--- config.mk ---
export PLATFORM = ihp-sg13g2
export DESIGN_NAME = pcpu_dcache
export DESIGN_NICKNAME = d
export VERILOG_FILES = /design/src/rtl/pcpu_cache_pkg.sv /design/src/rtl/pcpu_dcache_tagram.sv /design/src/rtl/pcpu_dcache.sv
export SDC_FILE = /design/constraint.sdc
export NUM_CORES = 1
export LEC_CHECK = 0
export BUFFER_PORTS_ARGS = -buffer_cell sg13g2_buf_2
export CAP_MARGIN = 10
export CORE_UTILIZATION = 40
export CTS_BUF_LIST = sg13g2_buf_2
export DETAILED_ROUTE_END_ITERATION = 6
export PLACE_DENSITY = 0.61
export SLEW_MARGIN = 15
export SYNTH_ARGS = -nofsm -noshare
export SYNTH_HDL_FRONTEND = slang
export SYNTH_SLANG_ARGS = --single-unit
--- constraint.sdc ---
create_clock -name clock -period 3.9 [get_ports clock]
set_input_delay 0.39 -clock clock [delete_from_list [all_inputs] [get_ports clock]]
set_output_delay 0.39 -clock clock [all_outputs]
set_load 0.005 [all_outputs]
--- src/rtl/pcpu_cache_pkg.sv ---
// Shared types and helpers for the pcpu data cache: FSM state encoding,
// address field extraction for a given geometry, and a saturating counter step.
package pcpu_cache_pkg;

    typedef enum logic [2:0] {
        IDLE   = 3'd0,
        REFILL = 3'd1,
        RESP   = 3'd2,
        WRITE  = 3'd3,
        BYPASS = 3'd4
    } state_e;

    // Word offset within a line; callers truncate to $clog2(words) bits.
    function automatic logic [31:0] addr_off(input logic [31:0] addr, input int words);
        return addr & 32'(words - 1);
    endfunction

    // Line index; callers truncate to $clog2(lines) bits.
    function automatic logic [31:0] addr_idx(input logic [31:0] addr, input int lines,
                                             input int words);
        return (addr >> $clog2(words)) & 32'(lines - 1);
    endfunction

    // Tag is everything above offset and index.
    function automatic logic [31:0] addr_tag(input logic [31:0] addr, input int lines,
                                             input int words);
        return addr >> ($clog2(words) + $clog2(lines));
    endfunction

    function automatic logic [15:0] sat_inc(input logic [15:0] v);
        return (v == 16'hFFFF) ? v : v + 16'd1;
    endfunction

endpackage

--- src/rtl/pcpu_dcache_tagram.sv ---
// Tag and valid store for the direct-mapped cache. One combinational read
// port, one synchronous write/invalidate port, and a whole-array valid clear.
module pcpu_dcache_tagram #(
    parameter int LINES = 8,
    parameter int TW    = 9,
    localparam int IW   = $clog2(LINES)
) (
    input  logic          clock,
    input  logic          reset,
    input  logic          clear_all,
    input  logic [IW-1:0] rd_idx,
    output logic [TW-1:0] rd_tag,
    output logic          rd_valid,
    input  logic          wr_en,
    input  logic          inv_en,
    input  logic [IW-1:0] wr_idx,
    input  logic [TW-1:0] wr_tag
);

    logic [LINES-1:0] valid_q, valid_d;
    logic [TW-1:0]    tag_q [LINES];
    logic [TW-1:0]    tag_d [LINES];

    assign rd_tag   = tag_q[rd_idx];
    assign rd_valid = valid_q[rd_idx];

    // Next valid/tag contents; a clear wins over a concurrent line update.
    always_comb begin
        valid_d = valid_q;
        tag_d   = tag_q;
        if (clear_all) begin
            valid_d = '0;
        end else if (wr_en) begin
            valid_d[wr_idx] = 1'b1;
            tag_d[wr_idx]   = wr_tag;
        end else if (inv_en) begin
            valid_d[wr_idx] = 1'b0;
        end
    end

    // Valid bits reset to empty; tags need no reset since valid gates them.
    always_ff @(posedge clock) begin
        if (reset) begin
            valid_q <= '0;
        end else begin
            valid_q <= valid_d;
        end
        tag_q <= tag_d;
    end

endmodule

--- src/rtl/pcpu_dcache.sv ---
// Direct-mapped, write-through, no-write-allocate data cache with burst line
// refill, bypass mode, deferred flush and saturating hit/miss counters.
//
//   state  | meaning
//   IDLE   | accept requests; read hits complete here with zero wait states
//   REFILL | burst-read WORDS words of the missed line from memory
//   RESP   | return the requested word of the freshly filled line
//   WRITE  | write-through to memory; update the line on a hit
//   BYPASS | uncached read straight from memory
module pcpu_dcache
    import pcpu_cache_pkg::*;
#(
    parameter int ADDR_W = 16,
    parameter int DATA_W = 16,
    parameter int LINES  = 8,
    parameter int WORDS  = 4
) (
    input  logic              clock,
    input  logic              reset,
    input  logic              enable,
    input  logic              flush,
    input  logic              cpu_req,
    input  logic              cpu_we,
    input  logic [ADDR_W-1:0] cpu_addr,
    input  logic [DATA_W-1:0] cpu_wdata,
    output logic [DATA_W-1:0] cpu_rdata,
    output logic              cpu_ready,
    output logic              mem_req,
    output logic              mem_we,
    output logic [ADDR_W-1:0] mem_addr,
    output logic [DATA_W-1:0] mem_wdata,
    input  logic [DATA_W-1:0] mem_rdata,
    input  logic              mem_ack,
    output logic [15:0]       hit_cnt,
    output logic [15:0]       miss_cnt
);

    localparam int OW = $clog2(WORDS);
    localparam int IW = $clog2(LINES);
    localparam int TW = ADDR_W - OW - IW;

    state_e            state_q, state_d;
    logic [ADDR_W-1:0] addr_q, addr_d;
    logic [DATA_W-1:0] wdata_q, wdata_d;
    logic              en_q, en_d;
    logic [OW-1:0]     cnt_q, cnt_d;
    logic              flush_pend_q, flush_pend_d;
    logic              mem_req_q, mem_req_d;
    logic              mem_we_q, mem_we_d;
    logic [ADDR_W-1:0] mem_addr_q, mem_addr_d;
    logic [DATA_W-1:0] mem_wdata_q, mem_wdata_d;
    logic [15:0]       hit_cnt_q, hit_cnt_d;
    logic [15:0]       miss_cnt_q, miss_cnt_d;

    logic [DATA_W-1:0] data_q [LINES*WORDS];

    logic [ADDR_W-1:0] lk_addr;
    logic [OW-1:0]     lk_off;
    logic [IW-1:0]     lk_idx;
    logic [TW-1:0]     lk_tag;
    logic [TW-1:0]     rd_tag;
    logic              rd_valid;
    logic              lk_hit;
    logic [OW-1:0]     cnt_nxt;

    logic              ready_c;
    logic [DATA_W-1:0] rdata_c;
    logic              clear_all;
    logic              tag_wr;
    logic              tag_inv;
    logic              data_we;
    logic [IW+OW-1:0]  data_wa;
    logic [DATA_W-1:0] data_wd;

    // In IDLE the lookup follows the live request; afterwards the latched one.
    assign lk_addr = (state_q == IDLE) ? cpu_addr : addr_q;
    assign lk_off  = OW'(addr_off(32'(lk_addr), WORDS));
    assign lk_idx  = IW'(addr_idx(32'(lk_addr), LINES, WORDS));
    assign lk_tag  = TW'(addr_tag(32'(lk_addr), LINES, WORDS));
    assign lk_hit  = rd_valid && (rd_tag == lk_tag);
    assign cnt_nxt = cnt_q + OW'(1);

    pcpu_dcache_tagram #(
        .LINES (LINES),
        .TW    (TW)
    ) u_tagram (
        .clock     (clock),
        .reset     (reset),
        .clear_all (clear_all),
        .rd_idx    (lk_idx),
        .rd_tag    (rd_tag),
        .rd_valid  (rd_valid),
        .wr_en     (tag_wr),
        .inv_en    (tag_inv),
        .wr_idx    (lk_idx),
        .wr_tag    (lk_tag)
    );

    // Next-state, registered memory-side outputs and combinational CPU response.
    always_comb begin
        state_d      = state_q;
        addr_d       = addr_q;
        wdata_d      = wdata_q;
        en_d         = en_q;
        cnt_d        = cnt_q;
        flush_pend_d = flush_pend_q | flush;
        mem_req_d    = mem_req_q;
        mem_we_d     = mem_we_q;
        mem_addr_d   = mem_addr_q;
        mem_wdata_d  = mem_wdata_q;
        hit_cnt_d    = hit_cnt_q;
        miss_cnt_d   = miss_cnt_q;
        ready_c      = 1'b0;
        rdata_c      = '0;
        clear_all    = 1'b0;
        tag_wr       = 1'b0;
        tag_inv      = 1'b0;
        data_we      = 1'b0;
        data_wa      = {lk_idx, lk_off};
        data_wd      = '0;
        case (state_q)
            IDLE: begin
                if (flush || flush_pend_q) begin
                    clear_all    = 1'b1;
                    flush_pend_d = 1'b0;
                end else if (cpu_req) begin
                    addr_d  = cpu_addr;
                    wdata_d = cpu_wdata;
                    en_d    = enable;
                    if (cpu_we) begin
                        state_d     = WRITE;
                        mem_req_d   = 1'b1;
                        mem_we_d    = 1'b1;
                        mem_addr_d  = cpu_addr;
                        mem_wdata_d = cpu_wdata;
                    end else if (!enable) begin
                        state_d    = BYPASS;
                        mem_req_d  = 1'b1;
                        mem_we_d   = 1'b0;
                        mem_addr_d = cpu_addr;
                    end else if (lk_hit) begin
                        ready_c   = 1'b1;
                        rdata_c   = data_q[{lk_idx, lk_off}];
                        hit_cnt_d = sat_inc(hit_cnt_q);
                    end else begin
                        state_d    = REFILL;
                        cnt_d      = '0;
                        miss_cnt_d = sat_inc(miss_cnt_q);
                        tag_inv    = 1'b1;
                        mem_req_d  = 1'b1;
                        mem_we_d   = 1'b0;
                        mem_addr_d = {lk_tag, lk_idx, {OW{1'b0}}};
                    end
                end
            end
            REFILL: begin
                if (mem_ack) begin
                    data_we = 1'b1;
                    data_wa = {lk_idx, cnt_q};
                    data_wd = mem_rdata;
                    if (cnt_q == OW'(WORDS - 1)) begin
                        tag_wr    = 1'b1;
                        mem_req_d = 1'b0;
                        state_d   = RESP;
                    end else begin
                        cnt_d      = cnt_nxt;
                        mem_addr_d = {lk_tag, lk_idx, cnt_nxt};
                    end
                end
            end
            RESP: begin
                ready_c = 1'b1;
                rdata_c = data_q[{lk_idx, lk_off}];
                state_d = IDLE;
            end
            WRITE: begin
                if (mem_ack) begin
                    ready_c   = 1'b1;
                    mem_req_d = 1'b0;
                    mem_we_d  = 1'b0;
                    state_d   = IDLE;
                    if (en_q && lk_hit) begin
                        data_we = 1'b1;
                        data_wd = wdata_q;
                    end
                end
            end
            BYPASS: begin
                if (mem_ack) begin
                    ready_c   = 1'b1;
                    rdata_c   = mem_rdata;
                    mem_req_d = 1'b0;
                    state_d   = IDLE;
                end
            end
            default: begin
                state_d = IDLE;
            end
        endcase
    end

    // Control and memory-interface registers with synchronous reset.
    always_ff @(posedge clock) begin
        if (reset) begin
            state_q      <= IDLE;
            addr_q       <= '0;
            wdata_q      <= '0;
            en_q         <= 1'b0;
            cnt_q        <= '0;
            flush_pend_q <= 1'b0;
            mem_req_q    <= 1'b0;
            mem_we_q     <= 1'b0;
            mem_addr_q   <= '0;
            mem_wdata_q  <= '0;
            hit_cnt_q    <= '0;
            miss_cnt_q   <= '0;
        end else begin
            state_q      <= state_d;
            addr_q       <= addr_d;
            wdata_q      <= wdata_d;
            en_q         <= en_d;
            cnt_q        <= cnt_d;
            flush_pend_q <= flush_pend_d;
            mem_req_q    <= mem_req_d;
            mem_we_q     <= mem_we_d;
            mem_addr_q   <= mem_addr_d;
            mem_wdata_q  <= mem_wdata_d;
            hit_cnt_q    <= hit_cnt_d;
            miss_cnt_q   <= miss_cnt_d;
        end
    end

    // Data array; its contents only matter once the matching valid bit is set.
    always_ff @(posedge clock) begin
        if (!reset && data_we) begin
            data_q[data_wa] <= data_wd;
        end
    end

    // A reset cycle never reports a completed access.
    assign cpu_ready = ready_c & ~reset;
    assign cpu_rdata = reset ? '0 : rdata_c;
    assign mem_req   = mem_req_q;
    assign mem_we    = mem_we_q;
    assign mem_addr  = mem_addr_q;
    assign mem_wdata = mem_wdata_q;
    assign hit_cnt   = hit_cnt_q;
    assign miss_cnt  = miss_cnt_q;

endmodule

==> reports/qor.csv, run 1 <==
stage,metric,value,unit
run_status,status,"finished, violations left",
run_status,violations,max-fanout violations,
floorplan,tap_cells,0,
min_path,hold_path_depth,5,
floorplan,die_x,442,µm
min_path,hp-class,in -> reg,
critical_path,critical_path_class,reg -> out,
sta,min_period_over_period,93.0,%
floorplan,die-area,195000,µm²
global_route,grt_usage,9.50,%
sta,drv_fanout,1,
global_route,antenna_found_initial,1,
route,wl_per_cell,33.4,µm
critical_path,worst-path-max-fanout,8,
route,wl_metal3,66800,µm
route,first_iter_violations,1402,
place,routabilityCongestion,0.498,
place,io_buffer_count,137,
critical_path,cp-start-kind,flop,
critical_path,max_stage_delay,0.29,ns
critical_path,reg2regPathDepth,17,
cells_and_area,drive_gt1_share,11.4,%
power,total_power,0.0181,W
floorplan,io_pins,138,
place,dpl.hpwl,110000,µm
yosys,netlist_instances,3073,
route,wl,146000,µm
clock_tree,cts_htree_levels,5,
place,placed_area,70700,µm²
clock_tree,cts_buffers,219,
floorplan,start_util,40.3,%
clock_tree,cts_tree,done,
sta,fmaxAchievable,0.276,GHz
critical_path,required,3.51,ns
cells_and_area,syn_to_final_growth,12.7,%
sta,worstMarginPinSlew,0.503,ns
sta,slew_violations,0,
sta,hold_viol,0,
cells_and_area,design_area,74500,µm²
critical_path,crit_path_end_kind,output pin,
power,max-vdd-ir-drop,7.10,mV
yosys,synth-warning-count,1,
sta,hold_ws,0.144,ns
yosys,ys_types,36,
sta,worst_slack,0.272,ns
cells_and_area,final_nets,4327,
sta,finClkSkew,0.0609,ns
place,pre_cts_slack,0.283,ns
power,power_density,243,nW/µm²
route,wl_metal4,4400,µm
floorplan,rows,107,
power,total_leakage_power,5930,nW
clock_tree,clkTransAtPathRegs,0.06,ns
yosys,synth-seq-cells,713,
route,first_pass_iters,5,
sta,slew_headroom,80.0,%
route,drt-vias-per-instance,6.01,
floorplan,core_area,164000,µm²
critical_path,crit_top_cell,buf_2,
sta,period_needed,3.63,ns
yosys,yosysSeqAreaShare,52.8,%
clock_tree,cts_root_buffer,buf_2,
route,drc_errors,0,
yosys,ys.flop_type,dfrbpq_1,
route,vias,26300,
critical_path,crit_arrival,3.24,ns
sta,setup_viol,0,
cells_and_area,final_cell_mix,"tiehi, dfrbpq_1, mux2_1",
route,drtAntennaViolNets,0,
critical_path,path_cells,nor3_2 -> buf_8 -> buf_4 -> buf_4 -> buf_2 -> nand3_1 -> a221oi_1 -> xor2_1 -> nor3_2 -> nand4_1 -> buf_2 -> o21ai_1 -> buf_2 -> buf_8 -> nand2_2 -> o21ai_1 -> buf_2,
global_route,grt_max_degree,17,
clock_tree,clk_latency,0.77,ns
global_route,gr-total-overflow,0,
cells_and_area,final_common_cell,tiehi,
yosys,synth_area,66200,µm²
global_route,grt_pass1_vias,27300,
run,cap_violations,0,
route,metal2Wirelength,74800,µm
floorplan,die_y,442,µm
clock_tree,cts.sinks,713,
yosys,synth.avg_cell_area,21.5,µm²
cells_and_area,antennaDiodeCount,0,
clock_tree,clk_path_buf_depth,4,
critical_path,crit_slowest_cell,a221oi_1,
global_route,grt_pass1_wl,212000,µm
[repair_timing]
| item | in CTS | in global routing |
|---|---|---|
| cloned | 0 | 0 |
| pin swaps | 4 | 25 |
| setup endpoints to repair | 17 | 17 |
| gates resized for setup | 16 | 48 |
| setup buffers | 8 | 20 |
| hold buffers | 35 | 6 |
| hold endpoints to repair | 65 | 13 |
[path summary, 6_finish.rpt]
path,start,end,slack [ns]
setup reg to reg,state_q[1],data_q[6][15],0.53
setup / recovery,state_q[1],cpu_rdata[14],0.27
hold reg to reg,data_q[15][14],data_q[15][14],0.29
hold / removal,mem_rdata[10],data_q[22][10],0.14
[kinds of logic after synthesis]
| group | count (synthesis) | synth area share [%] |
|---|---|---|
| mux | 597 | 20.2 |
| simple gates | 672 | 8.74 |
| xor+xnor | 6 | 0.132 |
| buf+inv | 418 | 8.31 |
| flops | 713 | 52.8 |
| other cells | 1 | 0.0110 |
| compound gates | 666 | 9.77 |
[cell type report]
type	count	area [µm²]
fill	9579	89700
sequential	713	34900
multi-input combinational	1941	25800
timing repair buffer	646	5860
tie	713	5170
clock buffer	229	2080
clock inverter	90	512
inverter	38	207
[state kept, by name, indices dropped and copies added, names as in the netlist]
| name | count |
|---|---|
| mem_we | 1 |
| wdata_q | 16 |
| mem_req | 1 |
| hit_cnt | 16 |
| en_q | 1 |
| addr_q | 16 |
| miss_cnt | 16 |
| state_q | 3 |
| mem_wdata | 16 |
| flush_pend_q | 1 |
| u_tagram.valid_q | 8 |
| cnt_q | 2 |
| u_tagram.tag_q | 88 |
| data_q | 512 |
| mem_addr | 16 |
[where the power goes]
| part | total (W) | internal (W) | switching (W) |
|---|---|---|---|
| Clock | 0.00318 | 0.00123 | 0.00194 |
| Combinational | 0.00450 | 0.00233 | 0.00217 |
| Sequential | 0.0104 | 0.0103 | 0.000128 |
[layer usage]
| metal | share of wire (%) | vias up | global-route usage, % |
|---|---|---|---|
| Metal1 | - | 13400 | - |
| Metal5 | 0.016 | - | 0 |
| Metal2 | 51 | 12400 | 22.5 |
| Metal3 | 46 | 521 | 15.8 |
| Metal4 | 3.0 | 4 | 0.254 |
[through the flow]
stage	utilization, %	cells	TNS (ns)
after floorplan	-	3785	0
after global placement	43.1	3983	0
after detailed placement	43.1	3983	0
after CTS	45.1	4345	0
after global routing	45.4	4370	-0.113
final	45.4	4370	0
[synthesized netlist by cell type, types with 2 or more instances]
cell / instances / area share (%)
nand2b_1: 10 / 0.14
nand3b_1: 21 / 0.40
and3_1: 17 / 0.33
buf_4: 55 / 1.2
xnor2_1: 2 / 0.044
dfrbpq_1: 713 / 53
or4_1: 3 / 0.066
buf_2: 77 / 1.1
inv_1: 38 / 0.31
nor4_1: 7 / 0.12
buf_16: 12 / 0.82
buf_8: 94 / 3.4
a221oi_1: 29 / 0.64
and2_1: 75 / 1.0
nand3_1: 52 / 0.71
a21oi_1: 429 / 5.9
or3_1: 8 / 0.15
and4_1: 6 / 0.13
nand2_1: 200 / 2.2
mux4_1: 128 / 7.4
nor3_1: 24 / 0.33
mux2_1: 469 / 13
nand4_1: 37 / 0.61
o21ai_1: 93 / 1.3
nor2b_1: 52 / 0.71
a21o_1: 31 / 0.60
xor2_1: 4 / 0.088
a22oi_1: 84 / 1.4
nor2_1: 149 / 1.6
buf_1: 142 / 1.6
or2_1: 7 / 0.096
[critical path: cells and delay by family (launching register included)]
kind	cells	cell delay (ns)
AOI/OAI and AO/OA	3	0.53
xor gates and xnor gates	1	0.21
buffers and inverters	8	0.96
DFF	1	0.23
and+or+nand+nor	5	0.56
(Power assumes the default switching activity.)
==> run 2: changes to the inputs <==
--- a/config.mk
+++ b/config.mk
@@ -5,6 +5,7 @@
 export SDC_FILE = /design/constraint.sdc
 export NUM_CORES = 1
 export LEC_CHECK = 0
+export ABC_AREA = 1
 export BUFFER_PORTS_ARGS = -buffer_cell sg13g2_buf_2
 export CAP_MARGIN = 10
 export CORE_UTILIZATION = 40
==> run 2 against run 1 <==
Net effect: the flow still finishes with violations (max-fanout violations); clock skew shrank 0.017 ns; global-route usage grew 0.086 points; sequential cell count unchanged; worst hold slack gained 0.043 ns; via count is 21% higher; setup slack improved by 0.083 ns; utilization down 0.54 points; clock power grew 3%; count of clock-buffer cells in the layout increased by 12; non-clock buffer count increased by 120; combinational power grew 85%; final cell count is 29% higher.
==> reports/qor.csv, run 2 <==
stage,metric,value,unit
cells_and_area,multi_input_area,27300,µm²
floorplan,die_y,452,µm
yosys,synth-seq-cells,713,
sta,finClkSkew,0.0442,ns
clock_tree,cts_htree_levels,5,
yosys,netlist_instances,4226,
yosys,muxShareOfSynthArea,0.104,%
global_route,grt_pass1_wl,228000,µm
yosys,post-synth-top-count-cell,dfrbpq_1,
yosys,yosysSeqAreaShare,50.1,%
cells_and_area,seq_area,34900,µm²
sta,drv_fanout,1,
place,io_buffer_count,137,
cells_and_area,final_common_cell,tiehi,
global_route,grt_pass1_vias,31500,
place,placed_area,73200,µm²
cells_and_area,antennaDiodeCount,0,
place,dpl.hpwl,118000,µm
floorplan,io_pins,138,
yosys,synth.largest_area_cell,dfrbpq_1,
sta,setup_viol,0,
cells_and_area,final_cell_mix,"tiehi, dfrbpq_1, o21ai_1",
route,first_iter_violations,1883,
route,drt-vias-per-instance,5.66,
route,vias,31800,
yosys,ys.flop_type,dfrbpq_1,
yosys,ys_types,34,
critical_path,crit_path_end_kind,output pin,
critical_path,critical_path_class,reg -> out,
floorplan,die_x,452,µm
power,max-vdd-ir-drop,6.77,mV
sta,slew_headroom,65.3,%
floorplan,rows,110,
floorplan,die-area,205000,µm²
global_route,gr-total-overflow,0,
yosys,synth-warning-count,1,
clock_tree,cts.sinks,713,
critical_path,crit_arrival,3.16,ns
run_status,status,"finished, violations left",
clock_tree,clk_latency,0.77,ns
cells_and_area,design_area,77700,µm²
yosys,synth.top_cells.by_count,"dfrbpq_1, o21ai_1, nand2b_1",
sta,fmaxAchievable,0.282,GHz
global_route,grt_max_degree,17,
clock_tree,clk_path_buf_depth,4,
yosys,synthTopCellsByArea,"dfrbpq_1, o21ai_1, nand2b_1",
min_path,hp-class,in -> reg,
sta,slew_violations,0,
critical_path,worst-path-max-fanout,8,
global_route,grt_usage,9.59,%
critical_path,required,3.51,ns
cells_and_area,largest_reg_flops,512,
route,wl_per_cell,27.6,µm
sta,min_period_over_period,90.9,%
global_route,antenna_found_initial,1,
sta,worstMarginPinSlew,0.870,ns
clock_tree,cts_buffers,226,
sta,hold_viol,0,
yosys,yosysTopAreaCellShare,50.1,%
yosys,synth_compound_area_share,13.0,%
power,total_power,0.0219,W
yosys,synth_xor_area_share,0.250,%
cells_and_area,drive_gt1_share,18.0,%
route,first_pass_iters,5,
yosys,synth.avg_cell_area,16.5,µm²
route,wl,155000,µm
yosys,synthSimpleGateAreaFrac,25.3,%
cells_and_area,syn_to_final_growth,11.5,%
sta,period_needed,3.55,ns
cells_and_area,final_nets,5579,
run,cap_violations,0,
cells_and_area,n_fill_cell,10700,
cells_and_area,max_flop_register,data_q,
clock_tree,cts_root_buffer,buf_2,
sta,hold_ws,0.187,ns
power,total_leakage_power,6220,nW
clock_tree,cts_tree,done,
cells_and_area,reg_top3,"data_q: 512 flops, u_tagram.tag_q: 88 flops",
route,drc_errors,0,
floorplan,tap_cells,0,
yosys,synth_comb_area_leader,simple AND/OR/NAND/NOR gates,
yosys,synth_area,69600,µm²
floorplan,start_util,40.2,%
floorplan,core_area,173000,µm²
clock_tree,clkTransAtPathRegs,0.06,ns
place,routabilityCongestion,0.460,
critical_path,cp-start-kind,flop,
run_status,violations,max-fanout violations,
cells_and_area,final_util,44.8,%
route,drtAntennaViolNets,0,
power,power_density,282,nW/µm²
## run 2: changes by cell type after synthesis, sizes merged, moves of 82 or more
cell / before / now
a21oi: 429 / 331
a22oi: 84 / 2
inv: 38 / 132
mux2: 469 / 4
mux4: 128 / 0
nand2: 200 / 786
nand2b: 10 / 526
nand3: 52 / 369
o21ai: 93 / 652
## run 2: final timing paths
| path | startpoint | end | slack (ns) | cells after the start |
|---|---|---|---|---|
| worst max-delay path | state_q[1] | cpu_rdata[10] | 0.35 | 25 |
| worst min-delay path | cpu_wdata[0] | wdata_q[0] | 0.19 | 4 |
| worst max register to register | state_q[1] | data_q[25][11] | 0.63 | 26 |
| worst min register to register | data_q[21][14] | data_q[21][14] | 0.29 | 2 |
## run 2: metal layers
layer	part of all wire, %	global-route usage [%]	wire [µm]	up-vias
Metal1	-	-	-	16400
Metal5	0.088	0.0167	137	-
Metal2	53	23.6	82000	14600
Metal4	4.5	0.430	6960	18
Metal3	43	15.1	66100	798
## run 2: logic make-up (layout without fill, tap and decap cells)
group	after synthesis	after routing
other	1	713
DFF	713	713
and+or+nand+nor	1960	1960
muxes	4	4
xor gates and xnor gates	12	12
buffers and inverters	540	1233
AOI/OAI and AO/OA	996	996
## run 2: final cells by class
| cell class | count | area share (%) |
|---|---|---|
| sequential | 713 | 45.0 |
| tie | 713 | 6.66 |
| clock buffer | 241 | 2.81 |
| inverter | 132 | 0.962 |
| timing repair buffer | 766 | 8.78 |
| clock inverter | 94 | 0.689 |
| multi-input combinational | 2972 | 35.1 |
## run 2: critical path, stage by stage (launching register included)
cell and delay (ns):
dfrbpq_2 0.21, nor2_2 0.08, nand2_2 0.10, buf_4 0.12
nor2_2 0.05, a21oi_2 0.04, buf_8 0.09, buf_2 0.10
buf_1 0.12, nand3_1 0.06, nand2_1 0.05, nor2_1 0.12
nand2_1 0.08, nand2_1 0.08, nand2_1 0.07, nor2_1 0.07
nand2_1 0.07, nor2_2 0.11, and2_2 0.15, nand2_2 0.06
nand2_2 0.07, buf_8 0.09, buf_4 0.10, nand2_1 0.06
a21oi_1 0.10, buf_2 0.11
## run 2: repair_timing
action | CTS | global route
setup buffers | 6 | 39
hold buffers | 41 | 0
setup endpoints to repair | 16 | 17
gates resized for setup | 44 | 120
pin swaps | 6 | 17
endpoints found under the hold margin | 86 | 0
## run 2: where the power goes
part | internal (W) | total, W | switching [W]
logic | 0.00276 | 0.00834 | 0.00558
clock network | 0.00129 | 0.00328 | 0.00199
registers | 0.0102 | 0.0103 | 0.0000969
total | 0.0142 | 0.0219 | 0.00767
## run 2: metrics by stage
stage	worst slack [ns]	cells	setup TNS (ns)
global placement	0.351	5210	0
detailed placement	0.312	5210	0
CTS	0.0000193	5592	0
floorplan	1.54	4938	0
global route	-0.0288	5631	-0.140
finish	0.355	5631	0
==> run 3: changes to the inputs <==
--- a/config.mk
+++ b/config.mk
@@ -6,12 +6,13 @@
 export NUM_CORES = 1
 export LEC_CHECK = 0
 export ABC_AREA = 1
+export ABC_CLOCK_PERIOD_IN_PS = 4500
 export BUFFER_PORTS_ARGS = -buffer_cell sg13g2_buf_2
 export CAP_MARGIN = 10
-export CORE_UTILIZATION = 40
+export CORE_UTILIZATION = 55
 export CTS_BUF_LIST = sg13g2_buf_2
 export DETAILED_ROUTE_END_ITERATION = 6
-export PLACE_DENSITY = 0.61
+export PLACE_DENSITY = 0.79
 export SLEW_MARGIN = 15
 export SYNTH_ARGS = -nofsm -noshare
 export SYNTH_HDL_FRONTEND = slang
==> constraint.sdc (replaced) <==
create_clock -name clock -period 4.5 [get_ports clock]
set_input_delay 0.45 -clock clock [delete_from_list [all_inputs] [get_ports clock]]
set_output_delay 0.45 -clock clock [all_outputs]
set_load 0.005 [all_outputs]
==> run 3 against run 2 <==
Net effect: the run ends with max-fanout violations, negative setup slack unresolved; sequential power fell by 13%; sequential cell count did not move; first-iteration DRC count rose by 24%; non-clock buffer count fell by 30; critical path type is now reg -> reg; setup slack got worse by 0.49 ns; register-to-register slack got worse by 0.77 ns; sequential share of layout area rose by 0.64 points; utilization rose by 16 points; via count rose by 2.5%; combinational power fell by 21%; final cell count fell by 0.69%.
==> reports/qor.csv, run 3 (synthesized netlist as in run 2, its figures left out) <==
stage,metric,value,unit
critical_path,crit_path_end_kind,flop,
clock_tree,clk_latency,0.74,ns
critical_path,cp-start-kind,flop,
sta,drv_fanout,1,
critical_path,crit_top_cell,buf_1,
route,metal2Wirelength,76100,µm
global_route,antenna_found_initial,0,
clock_tree,clk_path_buf_depth,4,
critical_path,crit_slowest_cell,o21ai_1,
critical_path,crit_arrival,5.25,ns
place,dp_cells,5171,
place,dpl.hpwl,110000,µm
clock_tree,cts.sinks,713,
cells_and_area,largest_reg_flops,512,
run_status,status,"finished, violations left",
global_route,grt_usage,12.0,%
sta,hold_ws,0.164,ns
global_route,grt_pass1_wl,219000,µm
global_route,gr-total-overflow,0,
global_route,grt_pass1_vias,31600,
clock_tree,cts_buffers,221,
critical_path,crit_family,buffers and inverters,
cells_and_area,final_common_cell,tiehi,
route,drc_errors,0,
route,wl_metal4,8080,µm
sta,hold_viol,0,
run,cap_violations,0,
floorplan,core_area,125000,µm²
cells_and_area,design_area,76600,µm²
critical_path,worst-path-max-fanout,8,
critical_path,required,5.11,ns
sta,period_needed,4.64,ns
cells_and_area,syn_to_final_growth,9.96,%
route,vias,32700,
place,routabilityCongestion,0.494,
sta,fmaxAchievable,0.216,GHz
cells_and_area,max_flop_register,data_q,
cells_and_area,final_cell_mix,"tiehi, dfrbpq_1, o21ai_1",
clock_tree,clkTransAtPathRegs,0.06,ns
sta,setup_viol,1,
cells_and_area,drive_gt1_share,15.0,%
power,total_leakage_power,3330,nW
sta,worst_slack,-0.139,ns
cells_and_area,final_util,61.3,%
floorplan,start_util,55.8,%
cells_and_area,reg_top3,"data_q: 512 flops, u_tagram.tag_q: 88 flops",
cells_and_area,antennaDiodeCount,0,
min_path,hold_path_depth,5,
floorplan,die_y,391,µm
floorplan,die_x,391,µm
cells_and_area,layout.cells.non_filler,5592,
floorplan,tap_cells,0,
route,drtAntennaViolNets,0,
critical_path,path_depth,53,
sta,min_period_over_period,103,%
run_status,violations,"max-fanout violations, negative setup slack",
place,io_buffer_count,137,
clock_tree,cts_root_buffer,buf_2,
route,first_iter_violations,2337,
sta,worstMarginPinSlew,0.824,ns
clock_tree,cts_htree_levels,5,
route,first_pass_iters,7,
power,total_power,0.0182,W
critical_path,reg2regPathDepth,53,
floorplan,io_pins,138,
floorplan,die-area,153000,µm²
power,power_density,238,nW/µm²
cells_and_area,final_nets,5544,
sta,slew_headroom,67.1,%
power,max-vdd-ir-drop,8.71,mV
global_route,grt_max_degree,17,
critical_path,max_stage_delay,0.24,ns
route,drt-vias-per-instance,5.84,
critical_path,critical_path_class,reg -> reg,
min_path,hp-class,in -> reg,
place,placed_area,72800,µm²
route,wl_per_cell,26.1,µm
clock_tree,cts_tree,done,
route,wl_metal3,61900,µm
floorplan,rows,93,
critical_path,critical_path_buf_inv_count,47,
sta,finClkSkew,0.0547,ns
sta,slew_violations,0,
route,wl,146000,µm
[run 3: routing by layer]
metal | track usage (%) | part of all wire (%) | up-vias
Metal5 | 0 | 0.075 | -
Metal4 | 0.296 | 5.5 | 16
Metal3 | 18.6 | 42 | 1206
Metal2 | 30.1 | 52 | 15100
Metal1 | - | - | 16300
[run 3: layout make-up]
| type | count | area (µm²) |
|---|---|---|
| Clock inverter | 93 | 521 |
| Inverter | 132 | 744 |
| Timing Repair Buffer | 736 | 6040 |
| Tie cell | 713 | 5170 |
| Sequential cell | 713 | 34900 |
| Clock buffer | 233 | 2110 |
| Multi-Input combinational cell | 2972 | 27100 |
| Fill cell | 6595 | 48300 |
[run 3: worst register-to-register path: cells and delay by family, from the launching register on]
kind                   cells  stage delay (ns)
AOI/OAI and AO/OA          3             0.41
buffers and inverters     47             3.61
DFF                        1             0.23
and+or+nand+nor            3             0.26
[run 3: power breakdown]
group	internal (W)	switching, W
Combinational	0.00199	0.00456
Sequential	0.00884	0.0000891
Clock	0.00108	0.00168
[run 3: through the flow]
stage | setup TNS [ns] | setup slack, ns
floorplan | 0 | 2.08
global placement | 0 | 0.865
detailed placement | 0 | 0.760
CTS | 0 | 0.127
global route | -0.336 | -0.302
finish | -0.139 | -0.139
[run 3: what timing repair did]
item	CTS	global route
gates resized for setup	0	23
endpoints found under the hold margin	67	1
hold buffers	38	1
setup buffers	0	56
endpoints found under the setup margin	0	16
[run 3: final timing paths]
path            startpoint             to  slack, ns
max             state_q[1]    mem_addr[2]      -0.14
min                cpu_req           en_q       0.16
min reg2reg  data_q[22][3]  data_q[22][3]       0.29
max reg2reg     state_q[1]    mem_addr[2]      -0.14
